==> config.mk <==
export PLATFORM = asap7
export DESIGN_NAME = flocra_rx_cfg_axi_flat
export DESIGN_NICKNAME = d
export VERILOG_FILES = /design/src/rtl/flocra_rx_cfg_axi_if.sv /design/src/rtl/flocra_rx_cfg_axi.sv /design/src/flat_wrapper.sv
export SDC_FILE = /design/constraint.sdc
export NUM_CORES = 1
export LEC_CHECK = 0
export BUFFER_PORTS_ARGS = -buffer_cell BUFx2_ASAP7_75t_R
export CORE_MARGIN = 1.2
export CORE_UTILIZATION = 40
export CORNER = WC
export CTS_CLUSTER_SIZE = 10
export DETAILED_ROUTE_END_ITERATION = 6
export HOLD_SLACK_MARGIN = 15.0
export PLACE_DENSITY_LB_ADDON = 0.05
export SLEW_MARGIN = 20
export SYNTH_ARGS = -nofsm -noshare
export SYNTH_HDL_FRONTEND = slang
export SYNTH_SLANG_ARGS = --single-unit
==> constraint.sdc <==
# times in ps, capacitances in fF
create_clock -name s0_axi_aclk -period 1125 [get_ports s0_axi_aclk]
set_clock_uncertainty 10 [all_clocks]
set_input_delay 281.25 -clock s0_axi_aclk [delete_from_list [all_inputs] [get_ports s0_axi_aclk]]
set_output_delay 281.25 -clock s0_axi_aclk [all_outputs]
set_load 0.5 [all_outputs]
==> src/rtl/flocra_rx_cfg_axi_if.sv <==
// AXI4-Lite bus bundle between the PS initiator and the RX chain configuration block.
interface flocra_rx_cfg_axi_if #(
    parameter int ADDR_WIDTH = 19,
    parameter int DATA_WIDTH = 32
);
    logic [ADDR_WIDTH-1:0]   awaddr;
    logic [2:0]              awprot;
    logic                    awvalid;
    logic                    awready;
    logic [DATA_WIDTH-1:0]   wdata;
    logic [DATA_WIDTH/8-1:0] wstrb;
    logic                    wvalid;
    logic                    wready;
    logic [1:0]              bresp;
    logic                    bvalid;
    logic                    bready;
    logic [ADDR_WIDTH-1:0]   araddr;
    logic [2:0]              arprot;
    logic                    arvalid;
    logic                    arready;
    logic [DATA_WIDTH-1:0]   rdata;
    logic [1:0]              rresp;
    logic                    rvalid;
    logic                    rready;

    modport master (
        output awaddr, awprot, awvalid, wdata, wstrb, wvalid, bready,
        output araddr, arprot, arvalid, rready,
        input  awready, wready, bresp, bvalid, arready, rdata, rresp, rvalid
    );

    modport slave (
        input  awaddr, awprot, awvalid, wdata, wstrb, wvalid, bready,
        input  araddr, arprot, arvalid, rready,
        output awready, wready, bresp, bvalid, arready, rdata, rresp, rvalid
    );
endinterface

==> src/rtl/flocra_rx_cfg_axi.sv <==
// AXI4-Lite register block holding RX0/RX1 decimation, DDS source and chain reset, plus a write counter.
//
// state  | meaning
// W_IDLE | waiting for address and data valid together
// W_ACK  | awready/wready high, write commits on the next edge
// W_RESP | bvalid held until bready
// R_IDLE | waiting for arvalid
// R_ACK  | arready high, read data captured on the next edge
// R_DATA | rvalid held until rready
module flocra_rx_cfg_axi #(
    parameter int C_S0_AXI_ADDR_WIDTH = 19,
    parameter int C_S0_AXI_DATA_WIDTH = 32
) (
    input  logic               s0_axi_aclk,
    input  logic               s0_axi_aresetn,
    flocra_rx_cfg_axi_if.slave s0_axi,
    output logic [9:0]         rx0_rate_o,
    output logic [1:0]         rx0_dds_source_o,
    output logic               rx0_rst_n_o,
    output logic [9:0]         rx1_rate_o,
    output logic [1:0]         rx1_dds_source_o,
    output logic               rx1_rst_n_o
);
    localparam int AW = C_S0_AXI_ADDR_WIDTH;
    localparam logic [1:0] RESP_OKAY   = 2'b00;
    localparam logic [1:0] RESP_SLVERR = 2'b10;

    typedef enum logic [1:0] {W_IDLE, W_ACK, W_RESP} w_state_e;
    typedef enum logic [1:0] {R_IDLE, R_ACK, R_DATA} r_state_e;

    w_state_e w_state, w_next;
    r_state_e r_state, r_next;

    logic [12:0] rx0_ctrl;
    logic [12:0] rx1_ctrl;
    logic [31:0] scratch;
    logic [15:0] wrcnt;
    logic [1:0]  bresp_q;
    logic [1:0]  rresp_q;
    logic [C_S0_AXI_DATA_WIDTH-1:0] rdata_q;

    logic        wr_err;
    logic [1:0]  wr_sel;
    logic [31:0] wr_old;
    logic [31:0] wr_new;
    logic        rd_err;
    logic [31:0] rd_val;
    logic        unused_bits;

    function automatic logic [31:0] merge_bytes(input logic [31:0] old_v,
                                                input logic [31:0] new_v,
                                                input logic [3:0]  strb);
        logic [31:0] res;
        res = old_v;
        for (int b = 0; b < 4; b++) begin
            if (strb[b]) res[8*b +: 8] = new_v[8*b +: 8];
        end
        return res;
    endfunction

    always_ff @(posedge s0_axi_aclk or negedge s0_axi_aresetn) begin
        if (!s0_axi_aresetn) begin
            w_state <= W_IDLE;
            r_state <= R_IDLE;
        end else begin
            w_state <= w_next;
            r_state <= r_next;
        end
    end

    always_comb begin
        w_next = w_state;
        case (w_state)
            W_IDLE:  if (s0_axi.awvalid && s0_axi.wvalid) w_next = W_ACK;
            W_ACK:   w_next = W_RESP;
            W_RESP:  if (s0_axi.bready) w_next = W_IDLE;
            default: w_next = W_IDLE;
        endcase
    end

    always_comb begin
        r_next = r_state;
        case (r_state)
            R_IDLE:  if (s0_axi.arvalid) r_next = R_ACK;
            R_ACK:   r_next = R_DATA;
            R_DATA:  if (s0_axi.rready) r_next = R_IDLE;
            default: r_next = R_IDLE;
        endcase
    end

    // WRCNT is read-only, so writing it is reported like an unmapped address
    always_comb begin
        wr_sel = s0_axi.awaddr[3:2];
        wr_err = (|s0_axi.awaddr[AW-1:4]) || (wr_sel == 2'd2);
        wr_old = 32'd0;
        case (wr_sel)
            2'd0:    wr_old = {19'd0, rx0_ctrl};
            2'd1:    wr_old = {19'd0, rx1_ctrl};
            2'd3:    wr_old = scratch;
            default: wr_old = 32'd0;
        endcase
        wr_new = merge_bytes(wr_old, s0_axi.wdata, s0_axi.wstrb);
    end

    always_comb begin
        rd_err = |s0_axi.araddr[AW-1:4];
        rd_val = 32'd0;
        if (!rd_err) begin
            case (s0_axi.araddr[3:2])
                2'd0:    rd_val = {19'd0, rx0_ctrl};
                2'd1:    rd_val = {19'd0, rx1_ctrl};
                2'd2:    rd_val = {16'd0, wrcnt};
                default: rd_val = scratch;
            endcase
        end
    end

    always_ff @(posedge s0_axi_aclk or negedge s0_axi_aresetn) begin
        if (!s0_axi_aresetn) begin
            rx0_ctrl <= 13'd0;
            rx1_ctrl <= 13'd0;
            scratch  <= 32'd0;
            wrcnt    <= 16'd0;
            bresp_q  <= RESP_OKAY;
            rresp_q  <= RESP_OKAY;
            rdata_q  <= '0;
        end else begin
            if (w_state == W_ACK) begin
                bresp_q <= wr_err ? RESP_SLVERR : RESP_OKAY;
                if (!wr_err) begin
                    case (wr_sel)
                        2'd0:    rx0_ctrl <= wr_new[12:0];
                        2'd1:    rx1_ctrl <= wr_new[12:0];
                        2'd3:    scratch  <= wr_new;
                        default: ;
                    endcase
                    wrcnt <= wrcnt + 16'd1;
                end
            end
            // Registers only change at the commit edge, so a read captured on that edge sees the old value
            if (r_state == R_ACK) begin
                rdata_q <= rd_val;
                rresp_q <= rd_err ? RESP_SLVERR : RESP_OKAY;
            end
        end
    end

    assign s0_axi.awready = (w_state == W_ACK);
    assign s0_axi.wready  = (w_state == W_ACK);
    assign s0_axi.bvalid  = (w_state == W_RESP);
    assign s0_axi.bresp   = bresp_q;
    assign s0_axi.arready = (r_state == R_ACK);
    assign s0_axi.rvalid  = (r_state == R_DATA);
    assign s0_axi.rdata   = rdata_q;
    assign s0_axi.rresp   = rresp_q;

    assign rx0_rate_o       = rx0_ctrl[9:0];
    assign rx0_dds_source_o = rx0_ctrl[11:10];
    assign rx0_rst_n_o      = rx0_ctrl[12];
    assign rx1_rate_o       = rx1_ctrl[9:0];
    assign rx1_dds_source_o = rx1_ctrl[11:10];
    assign rx1_rst_n_o      = rx1_ctrl[12];

    assign unused_bits = ^{s0_axi.awprot, s0_axi.arprot, s0_axi.awaddr[1:0], s0_axi.araddr[1:0]};
endmodule

==> src/flat_wrapper.sv <==
// flat-port wrapper written by rule: the top's interface ports become plain ports
module flocra_rx_cfg_axi_flat 
#(
    parameter int C_S0_AXI_ADDR_WIDTH = 19,
    parameter int C_S0_AXI_DATA_WIDTH = 32
)
  (s0_axi_aclk, s0_axi_aresetn, rx0_rate_o, rx0_dds_source_o, rx0_rst_n_o, rx1_rate_o, rx1_dds_source_o, rx1_rst_n_o, s0_axi_awaddr, s0_axi_awprot, s0_axi_awvalid, s0_axi_wdata, s0_axi_wstrb, s0_axi_wvalid, s0_axi_bready, s0_axi_araddr, s0_axi_arprot, s0_axi_arvalid, s0_axi_rready, s0_axi_awready, s0_axi_wready, s0_axi_bresp, s0_axi_bvalid, s0_axi_arready, s0_axi_rdata, s0_axi_rresp, s0_axi_rvalid);
  flocra_rx_cfg_axi_if #(.ADDR_WIDTH(19), .DATA_WIDTH(32)) s0_axi_i ();
  input  logic s0_axi_aclk;
  input  logic s0_axi_aresetn;
  output logic [9:0] rx0_rate_o;
  output logic [1:0] rx0_dds_source_o;
  output logic rx0_rst_n_o;
  output logic [9:0] rx1_rate_o;
  output logic [1:0] rx1_dds_source_o;
  output logic rx1_rst_n_o;
  input wire logic [$bits(s0_axi_i.awaddr)-1:0] s0_axi_awaddr;
  input wire logic [$bits(s0_axi_i.awprot)-1:0] s0_axi_awprot;
  input wire logic [$bits(s0_axi_i.awvalid)-1:0] s0_axi_awvalid;
  input wire logic [$bits(s0_axi_i.wdata)-1:0] s0_axi_wdata;
  input wire logic [$bits(s0_axi_i.wstrb)-1:0] s0_axi_wstrb;
  input wire logic [$bits(s0_axi_i.wvalid)-1:0] s0_axi_wvalid;
  input wire logic [$bits(s0_axi_i.bready)-1:0] s0_axi_bready;
  input wire logic [$bits(s0_axi_i.araddr)-1:0] s0_axi_araddr;
  input wire logic [$bits(s0_axi_i.arprot)-1:0] s0_axi_arprot;
  input wire logic [$bits(s0_axi_i.arvalid)-1:0] s0_axi_arvalid;
  input wire logic [$bits(s0_axi_i.rready)-1:0] s0_axi_rready;
  output wire logic [$bits(s0_axi_i.awready)-1:0] s0_axi_awready;
  output wire logic [$bits(s0_axi_i.wready)-1:0] s0_axi_wready;
  output wire logic [$bits(s0_axi_i.bresp)-1:0] s0_axi_bresp;
  output wire logic [$bits(s0_axi_i.bvalid)-1:0] s0_axi_bvalid;
  output wire logic [$bits(s0_axi_i.arready)-1:0] s0_axi_arready;
  output wire logic [$bits(s0_axi_i.rdata)-1:0] s0_axi_rdata;
  output wire logic [$bits(s0_axi_i.rresp)-1:0] s0_axi_rresp;
  output wire logic [$bits(s0_axi_i.rvalid)-1:0] s0_axi_rvalid;
  assign s0_axi_i.awaddr = s0_axi_awaddr;
  assign s0_axi_i.awprot = s0_axi_awprot;
  assign s0_axi_i.awvalid = s0_axi_awvalid;
  assign s0_axi_i.wdata = s0_axi_wdata;
  assign s0_axi_i.wstrb = s0_axi_wstrb;
  assign s0_axi_i.wvalid = s0_axi_wvalid;
  assign s0_axi_i.bready = s0_axi_bready;
  assign s0_axi_i.araddr = s0_axi_araddr;
  assign s0_axi_i.arprot = s0_axi_arprot;
  assign s0_axi_i.arvalid = s0_axi_arvalid;
  assign s0_axi_i.rready = s0_axi_rready;
  assign s0_axi_awready = s0_axi_i.awready;
  assign s0_axi_wready = s0_axi_i.wready;
  assign s0_axi_bresp = s0_axi_i.bresp;
  assign s0_axi_bvalid = s0_axi_i.bvalid;
  assign s0_axi_arready = s0_axi_i.arready;
  assign s0_axi_rdata = s0_axi_i.rdata;
  assign s0_axi_rresp = s0_axi_i.rresp;
  assign s0_axi_rvalid = s0_axi_i.rvalid;
  flocra_rx_cfg_axi #(.C_S0_AXI_ADDR_WIDTH(C_S0_AXI_ADDR_WIDTH), .C_S0_AXI_DATA_WIDTH(C_S0_AXI_DATA_WIDTH)) u_core (.s0_axi_aclk(s0_axi_aclk), .s0_axi_aresetn(s0_axi_aresetn), .s0_axi(s0_axi_i), .rx0_rate_o(rx0_rate_o), .rx0_dds_source_o(rx0_dds_source_o), .rx0_rst_n_o(rx0_rst_n_o), .rx1_rate_o(rx1_rate_o), .rx1_dds_source_o(rx1_dds_source_o), .rx1_rst_n_o(rx1_rst_n_o));
endmodule
==> asap7_excerpts/config.mk <==
# Some lines of asap7/config.mk
# A value set with ?= is a default, which the design's own settings replace.
export DONT_USE_CELLS          = *x1p*_ASAP7* *xp*_ASAP7*
export DONT_USE_CELLS          += SDF* ICG*
export IO_PLACER_H             ?= M4
export IO_PLACER_V             ?= M5
export PLACE_DENSITY ?= 0.60
export MIN_ROUTING_LAYER       ?= M2
export MIN_CLK_ROUTING_LAYER   ?= M4
export MAX_ROUTING_LAYER       ?= M7
==> asap7_excerpts/tech.lef <==
# Some lines of asap7/lef/asap7_tech_1x_201209.lef
LAYER M2
  TYPE ROUTING ;
  DIRECTION HORIZONTAL ;
  WIDTH 0.018 ;
  PITCH 0.045 0.036 ;
END M2
LAYER M3
  TYPE ROUTING ;
  DIRECTION VERTICAL ;
  PITCH 0.036 ;
  WIDTH 0.018 ;
END M3
LAYER M4
  TYPE ROUTING ;
  DIRECTION HORIZONTAL ;
  PITCH 0.048 ;
  WIDTH 0.024 ;
END M4
LAYER M5
  TYPE ROUTING ;
  DIRECTION VERTICAL ;
  PITCH 0.048 ;
  WIDTH 0.024 ;
END M5
LAYER M6
  TYPE ROUTING ;
  DIRECTION HORIZONTAL ;
  PITCH 0.064 ;
  WIDTH 0.032 ;
END M6
LAYER M7
  TYPE ROUTING ;
  DIRECTION VERTICAL ;
  PITCH 0.064 ;
  WIDTH 0.032 ;
  TYPE ROUTING ;
  DIRECTION VERTICAL ;
END M7
# Some lines of asap7/lef/asap7sc7p5t_28_R_1x_220121a.lef
SITE asap7sc7p5t
  CLASS CORE ;
  SIZE 0.054 BY 0.270 ;
END asap7sc7p5t
==> asap7_excerpts/setRC.tcl <==
# Some lines of asap7/setRC.tcl
# kohm/um and fF/um, for estimates until the routed wires are extracted.
set_layer_rc -layer M2 -resistance 4.62311E-02 -capacitance 1.84542E-01
set_layer_rc -layer M3 -resistance 3.63251E-02 -capacitance 1.53955E-01
set_layer_rc -layer M4 -resistance 2.03083E-02 -capacitance 1.89434E-01
set_layer_rc -layer M5 -resistance 1.93005E-02 -capacitance 1.71593E-01
set_layer_rc -layer M6 -resistance 1.18619E-02 -capacitance 1.76146E-01
set_layer_rc -layer M7 -resistance 1.25311E-02 -capacitance 1.47030E-01
set_wire_rc -signal -resistance 3.23151E-02 -capacitance 1.73323E-01
set_wire_rc -clock -resistance 5.13971E-02 -capacitance 1.44549E-01
==> asap7_excerpts/cells.lib <==
/* Excerpt of the cell library that the flow read, with its values unchanged. Cells: for some kinds
   of gate, the type with the most total area after synthesis of the first run. It also covers part
   of the worst setup path after synthesis of the first run. Some of that path's arcs have their
   delay table, with only the index points near the path's slews and loads. Where several tables fit
   an arc's edges, the slowest sets its delay; tables that set no delay on this path are left out.
   Units and nominal conditions, the same in each file, are given once. Everything else is left out.
   */
/* asap7/lib/NLDM/asap7sc7p5t_INVBUF_RVT_SS_nldm_220122.lib.gz */
library (asap7sc7p5t_INVBUF_RVT_SS_nldm_211120) {
  delay_model : table_lookup;
  capacitive_load_unit (1,ff);
  leakage_power_unit : "1pW";
  time_unit : "1ps";
  voltage_unit : "1V";
  nom_temperature : 100;
  nom_voltage : 0.63;
  operating_conditions (PVT_0P63V_100C) {
    process : 1;
    temperature : 100;
    voltage : 0.63;
  }
  lu_table_template (delay_template_7x7_x1) {
    variable_1 : input_net_transition;
    variable_2 : total_output_net_capacitance;
  }
  cell (BUFx2_ASAP7_75t_R) {
    area : 0.0729;
    leakage_power () {
      value : 1885.9;
    }
    pin (Y) {
      direction : output;
      function : "A";
      max_capacitance : 92.16;
    }
    pin (A) {
      direction : input;
      capacitance : 0.5065;
      rise_capacitance : 0.5065;
      fall_capacitance : 0.506375;
    }
  }
  cell (BUFx6f_ASAP7_75t_R) {
    area : 0.1458;
    pin (Y) {
      direction : output;
      function : "A";
      max_capacitance : 184.32;
      timing () {
        related_pin : "A";
        timing_sense : positive_unate;
        timing_type : combinational;
        cell_fall (delay_template_7x7_x1) {
          index_1 ("20, 40, 80");
          index_2 ("5.76, 11.52");
          values ( \
            "32.1925, 37.8381", \
            "39.0962, 44.7122", \
            "49.4843, 55.4354" \
          );
        }
      }
    }
    pin (A) {
      direction : input;
      capacitance : 1.11924;
      rise_capacitance : 1.11924;
      fall_capacitance : 1.11802;
    }
  }
  cell (INVx1_ASAP7_75t_R) {
    area : 0.04374;
    leakage_power () {
      value : 707.158;
    }
    pin (Y) {
      direction : output;
      function : "!A";
      max_capacitance : 46.08;
    }
    pin (A) {
      direction : input;
      capacitance : 0.578766;
      rise_capacitance : 0.578766;
      fall_capacitance : 0.578112;
    }
  }
}
/* asap7/lib/NLDM/asap7sc7p5t_OA_RVT_SS_nldm_211120.lib.gz */
library (asap7sc7p5t_OA_RVT_SS_nldm_211120) {
  lu_table_template (delay_template_7x7_x1) {
    variable_1 : input_net_transition;
    variable_2 : total_output_net_capacitance;
  }
  cell (OA21x2_ASAP7_75t_R) {
    area : 0.10206;
    leakage_power () {
      value : 2495.68;
    }
    pin (Y) {
      direction : output;
      function : "(A1 * B) + (A2 * B)";
      max_capacitance : 92.16;
    }
    pin (A1) {
      direction : input;
      capacitance : 0.513005;
      rise_capacitance : 0.508331;
      fall_capacitance : 0.513005;
    }
    pin (A2) {
      direction : input;
      capacitance : 0.542924;
      rise_capacitance : 0.542924;
      fall_capacitance : 0.542145;
    }
    pin (B) {
      direction : input;
      capacitance : 0.531608;
      rise_capacitance : 0.531608;
      fall_capacitance : 0.525547;
    }
  }
  cell (OAI22x1_ASAP7_75t_R) {
    area : 0.1458;
    pin (Y) {
      direction : output;
      function : "(!A1 * !A2) + (!B1 * !B2)";
      max_capacitance : 46.08;
      timing () {
        related_pin : "B1";
        timing_sense : negative_unate;
        timing_type : combinational;
        when : "(A1 * A2 * !B2)";
        cell_rise (delay_template_7x7_x1) {
          index_1 ("5, 10, 20");
          index_2 ("0.72, 1.44, 2.88");
          values ( \
            "17.5469, 22.1594, 31.334", \
            "18.8834, 23.5137, 32.7026", \
            "21.4183, 26.0464, 35.296" \
          );
        }
      }
    }
    pin (A1) {
      direction : input;
      capacitance : 0.986373;
      rise_capacitance : 0.978498;
      fall_capacitance : 0.986373;
    }
    pin (A2) {
      direction : input;
      capacitance : 1.12479;
      rise_capacitance : 1.12479;
      fall_capacitance : 1.12278;
    }
    pin (B1) {
      direction : input;
      capacitance : 0.900174;
      rise_capacitance : 0.900174;
      fall_capacitance : 0.897666;
    }
    pin (B2) {
      direction : input;
      capacitance : 1.03847;
      rise_capacitance : 1.03847;
      fall_capacitance : 1.02743;
    }
  }
}
/* asap7/lib/NLDM/asap7sc7p5t_SEQ_RVT_SS_nldm_220123.lib */
library (asap7sc7p5t_SEQ_RVT_SS_nldm_220123) {
  cell (DFFASRHQNx1_ASAP7_75t_R) {
    area : 0.37908;
    leakage_power () {
      value : 4004.39;
    }
    pin (QN) {
      direction : output;
      function : "IQN";
      max_capacitance : 46.08;
    }
    pin (CLK) {
      direction : input;
      capacitance : 0.433982;
      rise_capacitance : 0.433982;
      fall_capacitance : 0.433396;
    }
    pin (D) {
      direction : input;
      capacitance : 0.527811;
      rise_capacitance : 0.527811;
      fall_capacitance : 0.521693;
    }
    pin (RESETN) {
      direction : input;
      capacitance : 0.704025;
      rise_capacitance : 0.704025;
      fall_capacitance : 0.701066;
    }
    pin (SETN) {
      direction : input;
      capacitance : 1.02641;
      rise_capacitance : 1.02641;
      fall_capacitance : 1.0259;
    }
    ff (IQN,IQNN) {
      clear : "!SETN";
      clocked_on : "CLK";
      next_state : "!D";
      preset : "!RESETN";
    }
  }
}
/* asap7/lib/NLDM/asap7sc7p5t_SIMPLE_RVT_SS_nldm_211120.lib.gz */
library (asap7sc7p5t_SIMPLE_RVT_SS_nldm_211120) {
  lu_table_template (delay_template_7x7_x1) {
    variable_1 : input_net_transition;
    variable_2 : total_output_net_capacitance;
  }
  cell (NAND2x1_ASAP7_75t_R) {
    area : 0.08748;
    leakage_power () {
      value : 1019.9;
    }
    pin (Y) {
      direction : output;
      function : "(!A) + (!B)";
      max_capacitance : 46.08;
    }
    pin (A) {
      direction : input;
      capacitance : 0.924899;
      rise_capacitance : 0.924899;
      fall_capacitance : 0.89242;
    }
    pin (B) {
      direction : input;
      capacitance : 0.924444;
      rise_capacitance : 0.924352;
      fall_capacitance : 0.924444;
    }
  }
  cell (OR4x1_ASAP7_75t_R) {
    area : 0.10206;
    pin (Y) {
      direction : output;
      function : "(A) + (B) + (C) + (D)";
      max_capacitance : 46.08;
      timing () {
        related_pin : "D";
        timing_sense : positive_unate;
        timing_type : combinational;
        cell_fall (delay_template_7x7_x1) {
          index_1 ("5, 10, 20, 40");
          index_2 ("0.72, 1.44");
          values ( \
            "56.8821, 63.1783", \
            "57.9101, 64.2198", \
            "59.705, 66.0229", \
            "62.8918, 69.2171" \
          );
        }
      }
    }
    pin (A) {
      direction : input;
      capacitance : 0.553988;
      rise_capacitance : 0.553988;
      fall_capacitance : 0.55117;
    }
    pin (B) {
      direction : input;
      capacitance : 0.50988;
      rise_capacitance : 0.503481;
      fall_capacitance : 0.50988;
    }
    pin (C) {
      direction : input;
      capacitance : 0.505853;
      rise_capacitance : 0.497947;
      fall_capacitance : 0.505853;
    }
    pin (D) {
      direction : input;
      capacitance : 0.524946;
      rise_capacitance : 0.515291;
      fall_capacitance : 0.524946;
    }
  }
  cell (OR5x1_ASAP7_75t_R) {
    area : 0.11664;
    pin (Y) {
      direction : output;
      function : "(A) + (B) + (C) + (D) + (E)";
      max_capacitance : 46.08;
      timing () {
        related_pin : "D";
        timing_sense : positive_unate;
        timing_type : combinational;
        cell_fall (delay_template_7x7_x1) {
          index_1 ("10, 20, 40");
          index_2 ("0.72, 1.44");
          values ( \
            "70.6704, 77.7571", \
            "72.6214, 79.7066", \
            "75.9131, 82.9926" \
          );
        }
      }
    }
    pin (A) {
      direction : input;
      capacitance : 0.483058;
      rise_capacitance : 0.483058;
      fall_capacitance : 0.480976;
    }
    pin (B) {
      direction : input;
      capacitance : 0.434739;
      rise_capacitance : 0.428503;
      fall_capacitance : 0.434739;
    }
    pin (C) {
      direction : input;
      capacitance : 0.433194;
      rise_capacitance : 0.425076;
      fall_capacitance : 0.433194;
    }
    pin (D) {
      direction : input;
      capacitance : 0.434474;
      rise_capacitance : 0.424912;
      fall_capacitance : 0.434474;
    }
    pin (E) {
      direction : input;
      capacitance : 0.47167;
      rise_capacitance : 0.461119;
      fall_capacitance : 0.47167;
    }
  }
}
* Use of the excerpt's cells after synthesis of the first run
Cells by type:
- DFFASRHQNx1 | count 112, area of all instances 42.457 um2
- NAND2x1 | count 95, area of all instances 8.311 um2
- OA21x2 | count 60, area of all instances 6.124 um2
- OAI22x1 | count 29, area of all instances 4.228 um2
- INVx1 | count 77, area of all instances 3.368 um2
- BUFx2 | count 31, area of all instances 2.260 um2
- OR4x1 | count 21, area of all instances 2.143 um2
- OR5x1 | count 7, area of all instances 0.816 um2
- BUFx6f | count 2, area of all instances 0.292 um2
- types not in the excerpt (19) | count 140, area of all instances 15.571 um2
- total | count 574, area of all instances 85.570 um2

* Cell delays on the worst setup path before layout of the first run
OpenSTA, ideal clock, no wires.
Start of the path: path kind input to register, arrival at the input port 281.2 ps
Arc by arc:
- OR4x1 | pins D to Y, transitions fall to fall, slew at the input 0.0 ps, load 0.52 fF, cell delay 54.2 ps, arrival at the output 335.4 ps
- OR4x1 | pins D to Y, transitions fall to fall, slew at the input 20.3 ps, load 0.43 fF, cell delay 57.2 ps, arrival at the output 392.7 ps
- OR5x1 | pins D to Y, transitions fall to fall, slew at the input 20.0 ps, load 1.12 fF, cell delay 76.5 ps, arrival at the output 469.2 ps
- BUFx6f | pins A to Y, transitions fall to fall, slew at the input 30.6 ps, load 5.77 fF, cell delay 35.9 ps, arrival at the output 505.1 ps
- OR3x1 | pins C to Y, transitions fall to fall, slew at the input 17.4 ps, load 1.12 fF, cell delay 48.8 ps, arrival at the output 553.9 ps
- BUFx6f | pins A to Y, transitions fall to fall, slew at the input 23.0 ps, load 7.56 fF, cell delay 35.0 ps, arrival at the output 588.9 ps
- BUFx12f | pins A to Y, transitions fall to fall, slew at the input 20.1 ps, load 8.98 fF, cell delay 31.0 ps, arrival at the output 619.9 ps
- OAI22x1 | pins B1 to Y, transitions fall to rise, slew at the input 15.7 ps, load 0.53 fF, cell delay 19.1 ps, arrival at the output 639.0 ps
At the end point: arrival 639.0 ps, required time 1074.3 ps, setup slack 435.4 ps

==> flow_summary.toml, run 1 <==
[finish]
drive_above_1_share_pct = 37.4
layout_commonest_cell = "BUFx2"
num_antenna_cells = 0
final_cell_mix = "145 x BUFx2, 112 x DFFASRHQNx1, 112 x TIEHIx1"
area_growth_pct = 22.3
fin_nets = 902
final_cells = 926

[global_route]
grt_overflow = 0
grt.total_usage_pct = 8.59
grt_max_degree = 77
first_global_vias = 5910
grt_pass1_wl_mm = 3.15

[drt]
drc = 0
postRouteAntennaNets = 0
dr.pass1.iters = 4
vias_per_cell = 6.78
wire_per_inst_um = 2.22
drt_iter0_markers = 144
via_count = 6275
drt-total-wl_mm = 2.06

[clocking]
cts_resized = 0
clk_path_buf_depth = 2
numCtsBuffers = 9
cts_num_sinks = 112
clock_latency_ps = 100
cts_tree = "built"
cts.clk_slew.worst_paths_ps = 50
cts_hold_buffers = 0
htree_levels = 3
cts-root-buf = "BUFx4"
cts_setup_buffers = 0

[pwr]
leakage_nw = 1160
vdd_drop_max_uv = 665
p_per_area_nw_per_um2 = 1440

[worst_setup_path]
r2r_slack_ps = 579
reg2reg_to = "u_core.s0_axi.rdata[24]"
startpoint_type = "input port"
path_max_fanout = 30
cp.arrival_ps = 753
reg2reg_depth = 6
critical_path.startpoint = "s0_axi_awaddr[3]"
critPathKind = "in2reg"
required_ps = 1184
timing.rr.start = "u_core.r_state[0]"
crit_path_end_kind = "flip-flop"

[hold_path]
min_to = "u_core.s0_axi.rdata[25]"
hold_class = "reg2reg"
worstHoldPathCells = 1
hp-start = "u_core.scratch[25]"

[floorplanning]
start_util_pct = 41.0
rows = 53
die_width_um = 17.0
chipHeight_um = 17.0
ioPinCount = 154
dieArea_sq_um = 290
core_area_sq_um = 209

[yosys]
netlist_instances = 574
ys_seq_area_share_pct = 49.6
ys_seq_elements = 112
synth_area_sq_um = 85.6
yosys_warnings = 1
avgSynthCellArea_sq_um = 0.149
ys_types = 28

[timing]
max_freq_ghz = 1.44
finalCritPeriodShare_pct = 61.7
setup_viol = 0
relSlewSlack_pct = 27.8
layout_min_cycle_time_ps = 694
maxSlewViolCount = 0
timing.hold.ws_ps = 68.7
fin_setup_tns_ps = 0
hold_viol_final = 0
rsz0062_at_grt = "no"
tightest_slew_ps = 231

[placement]
gp_congestion = 0.550
dp_cells = 906
dp_hpwl_mm = 1.51
port-buffer-count = 141

[flow_run]
drv_cap = 0

[outcome]
status = "finished, final reports clean"
==> worst max-delay path: stages <==
cell	delay, ps
BUFx2	96
INVx1	50
OR4x1	76
OR4x1	61
BUFx2	97
NAND2x1	41
OA21x2	38
==> worst max path at each step <==
| stage | slack, ps | end | cells past startpoint |
|---|---|---|---|
| 2_1_floorplan | 435 | u_core.s0_axi.rdata[16] | 8 |
| 3_3_place_gp | 323 | u_core.scratch[25] | 6 |
| 3_5_place_dp | 318 | u_core.scratch[28] | 6 |
| 4_1_cts | 426 | u_core.scratch[27] | 6 |
| 5_1_grt | 418 | u_core.scratch[4] | 7 |
| 6_report | 431 | u_core.scratch[6] | 7 |
==> layout make-up <==
class	count	area (sq um)
fillers	1142	104
flip-flops and latches	112	42.5
tie cells	114	4.99
repair buffers	154	12.0
well taps	106	3.09
clock inverters	4	0.598
clock buffers	12	1.50
multi-input cells	347	36.7
inverters	77	3.37
==> kinds of logic after synthesis <==
kind of cell	synth area share [%]
other cells	0.102
simple gates	17.5
xor+xnor	2.27
compound gates	23.1
flops	49.6
buf+inv	7.43
==> synth_stat cells <==
cell type	n	share of area, %
AOI21x1	1	0.14
XOR2x2	7	1.3
BUFx3	2	0.20
INVx1	77	3.9
AO211x2	1	0.27
XNOR2x1	1	0.20
TIELOx1	1	0.051
OA22x2	13	2.2
OR3x1	11	1.1
BUFx2	31	2.6
TIEHIx1	1	0.051
OR4x1	21	2.5
OA21x2	60	7.2
OR2x2	5	0.51
BUFx12f	1	0.31
XNOR2x2	4	0.75
OAI21x1	9	1.2
BUFx6f	2	0.34
AND4x1	1	0.12
AO21x1	18	1.8
OA211x2	39	5.3
AND2x2	8	0.82
OR5x1	7	0.95
NAND2x1	95	9.7
DFFASRHQNx1	112	50
NOR2x1	16	1.6
OAI22x1	29	4.9
AND3x1	1	0.10
==> registers in the layout, indices dropped and copies added (netlist names) <==
name,cells
u_core.rx0_ctrl,13
u_core.scratch,32
u_core.s0_axi.rdata,32
u_core.r_state,2
u_core.rx1_ctrl,13
u_core.wrcnt,16
u_core.w_state,2
u_core.s0_axi.bresp,1
u_core.s0_axi.rresp,1
==> metrics by stage <==
stage | area, sq um | worst slack, ps | power [mW] | util, %
floorplan | 90.5 | 435 | 0.0920 | -
global placement | 101 | 323 | 0.101 | 48.6
detailed placement | 102 | 318 | 0.101 | 48.7
CTS | 104 | 426 | 0.152 | 49.7
global route | 105 | 418 | 0.156 | 50.2
finish | 105 | 431 | 0.151 | 50.2
==> per-layer routing <==
layer | up-vias | track usage [%] | wire length, um
M2 | 3475 | 20.0 | 777
M3 | 401 | 17.1 | 990
M5 | 0 | 2.99 | 99
M7 | - | 0 | 0
M4 | 94 | 2.09 | 191
M6 | 0 | 0 | 0
M1 | 2305 | - | -
==> where the power goes <==
part	switching (mW)	total (mW)	internal, mW
Sequential	0.000684	0.0715	0.0705
Clock	0.0311	0.0525	0.0213
Combinational	0.0169	0.0271	0.00943
(Power assumes the default switching activity.)
==> run 2: changes to the inputs <==
==> constraint.sdc (replaced) <==
# times in ps, capacitances in fF
create_clock -name s0_axi_aclk -period 650 [get_ports s0_axi_aclk]
set_clock_uncertainty 10 [all_clocks]
set_input_delay 162.5 -clock s0_axi_aclk [delete_from_list [all_inputs] [get_ports s0_axi_aclk]]
set_output_delay 162.5 -clock s0_axi_aclk [all_outputs]
set_load 0.5 [all_outputs]
==> flow_summary.toml, run 2 (same netlist as run 1, synthesis figures left out) <==
[timing]
hold_viol_final = 0
setup_viol = 0
finalCritPeriodShare_pct = 83.4
layout_min_cycle_time_ps = 542
max_freq_ghz = 1.84
tightest_slew_ps = 200
rsz0062_at_grt = "no"
timing.hold.ws_ps = 66.4
fin_setup_tns_ps = 0
maxSlewViolCount = 0
relSlewSlack_pct = 37.6

[floorplanning]
die_width_um = 17.0
dieArea_sq_um = 290
start_util_pct = 41.0
core_area_sq_um = 209
chipHeight_um = 17.0
ioPinCount = 154
rows = 53

[hold_path]
worstHoldPathCells = 2
hold_class = "in2reg"

[finish]
layout_commonest_cell = "BUFx2"
drive_above_1_share_pct = 37.7
num_antenna_cells = 0
final_cell_mix = "148 x BUFx2, 112 x DFFASRHQNx1, 112 x TIEHIx1"
final_area_sq_um = 104
fin_nets = 905
area_growth_pct = 22.0

[drt]
wire_per_inst_um = 2.26
postRouteAntennaNets = 0
via_count = 6394
dr.pass1.iters = 2
drt-total-wl_mm = 2.10
drt_iter0_markers = 120
vias_per_cell = 6.88
drc = 0

[global_route]
grt_max_degree = 64
grt_pass1_wl_mm = 3.20
busiest_layer = "M2"
grt_use_m3_pct = 17.6
grt_util_m4_pct = 2.36
use_m2_pct = 19.9
grt_overflow = 0
grt.total_usage_pct = 8.78
first_global_vias = 5940

[clocking]
numCtsBuffers = 9
cts_tree = "built"
cts_num_sinks = 112
clock_latency_ps = 100
cts-root-buf = "BUFx4"
htree_levels = 3
cts_resized = 0
clk_path_buf_depth = 2
cts_hold_buffers = 0
cts_setup_buffers = 0
cts.clk_slew.worst_paths_ps = 50

[pwr]
p_per_area_nw_per_um2 = 2500
vdd_drop_max_uv = 1180
leakage_nw = 1150

[worst_setup_path]
critPathKind = "reg2reg"
crit_path_end_kind = "flip-flop"
path_max_fanout = 6
cp.arrival_ps = 606
startpoint_type = "flip-flop"
reg2reg_depth = 5
required_ps = 714

[placement]
gp_congestion = 0.546
dpl_cell_area_sq_um = 102
dp_hpwl_mm = 1.53
port-buffer-count = 141

[outcome]
status = "finished, final reports clean"

[flow_run]
drv_cap = 0
run 2: cell count changes in the layout (fill, tap and decap cells not counted), sizes merged:
cell  previous run  this run
BUF            166       169
run 2: power breakdown:
| group | leakage, nW | internal, mW | total (mW) | switching (mW) |
|---|---|---|---|---|
| combinational | 816 | 0.0159 | 0.0459 | 0.0293 |
| clock | 33.1 | 0.0369 | 0.0911 | 0.0542 |
| sequential | 297 | 0.122 | 0.124 | 0.00121 |
| total | 1150 | 0.175 | 0.261 | 0.0847 |
run 2: through the flow:
step / power [mW] / worst slack [ps] / instances / utilization [%]
6_report: 0.261 / 108 / 929 / 50.0
5_1_grt: 0.271 / 93.8 / 929 / 50.0
3_5_place_dp: 0.174 / 57.7 / 913 / 49.0
3_3_place_gp: 0.174 / 60.5 / 913 / 49.0
4_1_cts: 0.263 / 108 / 929 / 50.0
2_1_floorplan: 0.159 / 79.1 / 686 / -
run 2: area by class of cell:
type                    count  area, sq um
well taps                 106         3.09
inverters                  77         3.37
flip-flops and latches    112         42.5
clock buffers              12         1.50
clock inverters             4        0.598
multi-input cells         347         36.7
tie cells                 114         4.99
repair buffers            157         11.7
fillers                  1155          104
run 2: worst paths after layout:
path	from	slack (ps)	end
setup / recovery	u_core.wrcnt[0]	108	u_core.wrcnt[10]
hold / removal	s0_axi_awvalid	66	u_core.w_state[0]
setup reg to reg	u_core.wrcnt[0]	108	u_core.wrcnt[10]
hold reg to reg	u_core.scratch[27]	69	u_core.s0_axi.rdata[27]
max in group asynchronous	s0_axi_aresetn	385	u_core.s0_axi.rdata[16]
min in group asynchronous	s0_axi_aresetn	71	u_core.s0_axi.rdata[23]
run 2: critical path, stage by stage (launching register included):
cell         delay, ps
DFFASRHQNx1        138
OR4x1               88
OR5x1               78
OR4x1               91
OR3x1               57
XOR2x2              52
run 2: per-layer routing:
layer,up-vias,wire length [um]
M7,-,0
M6,0,0
M5,0,109
M4,103,192
M3,385,1020
M2,3594,777
M1,2312,-
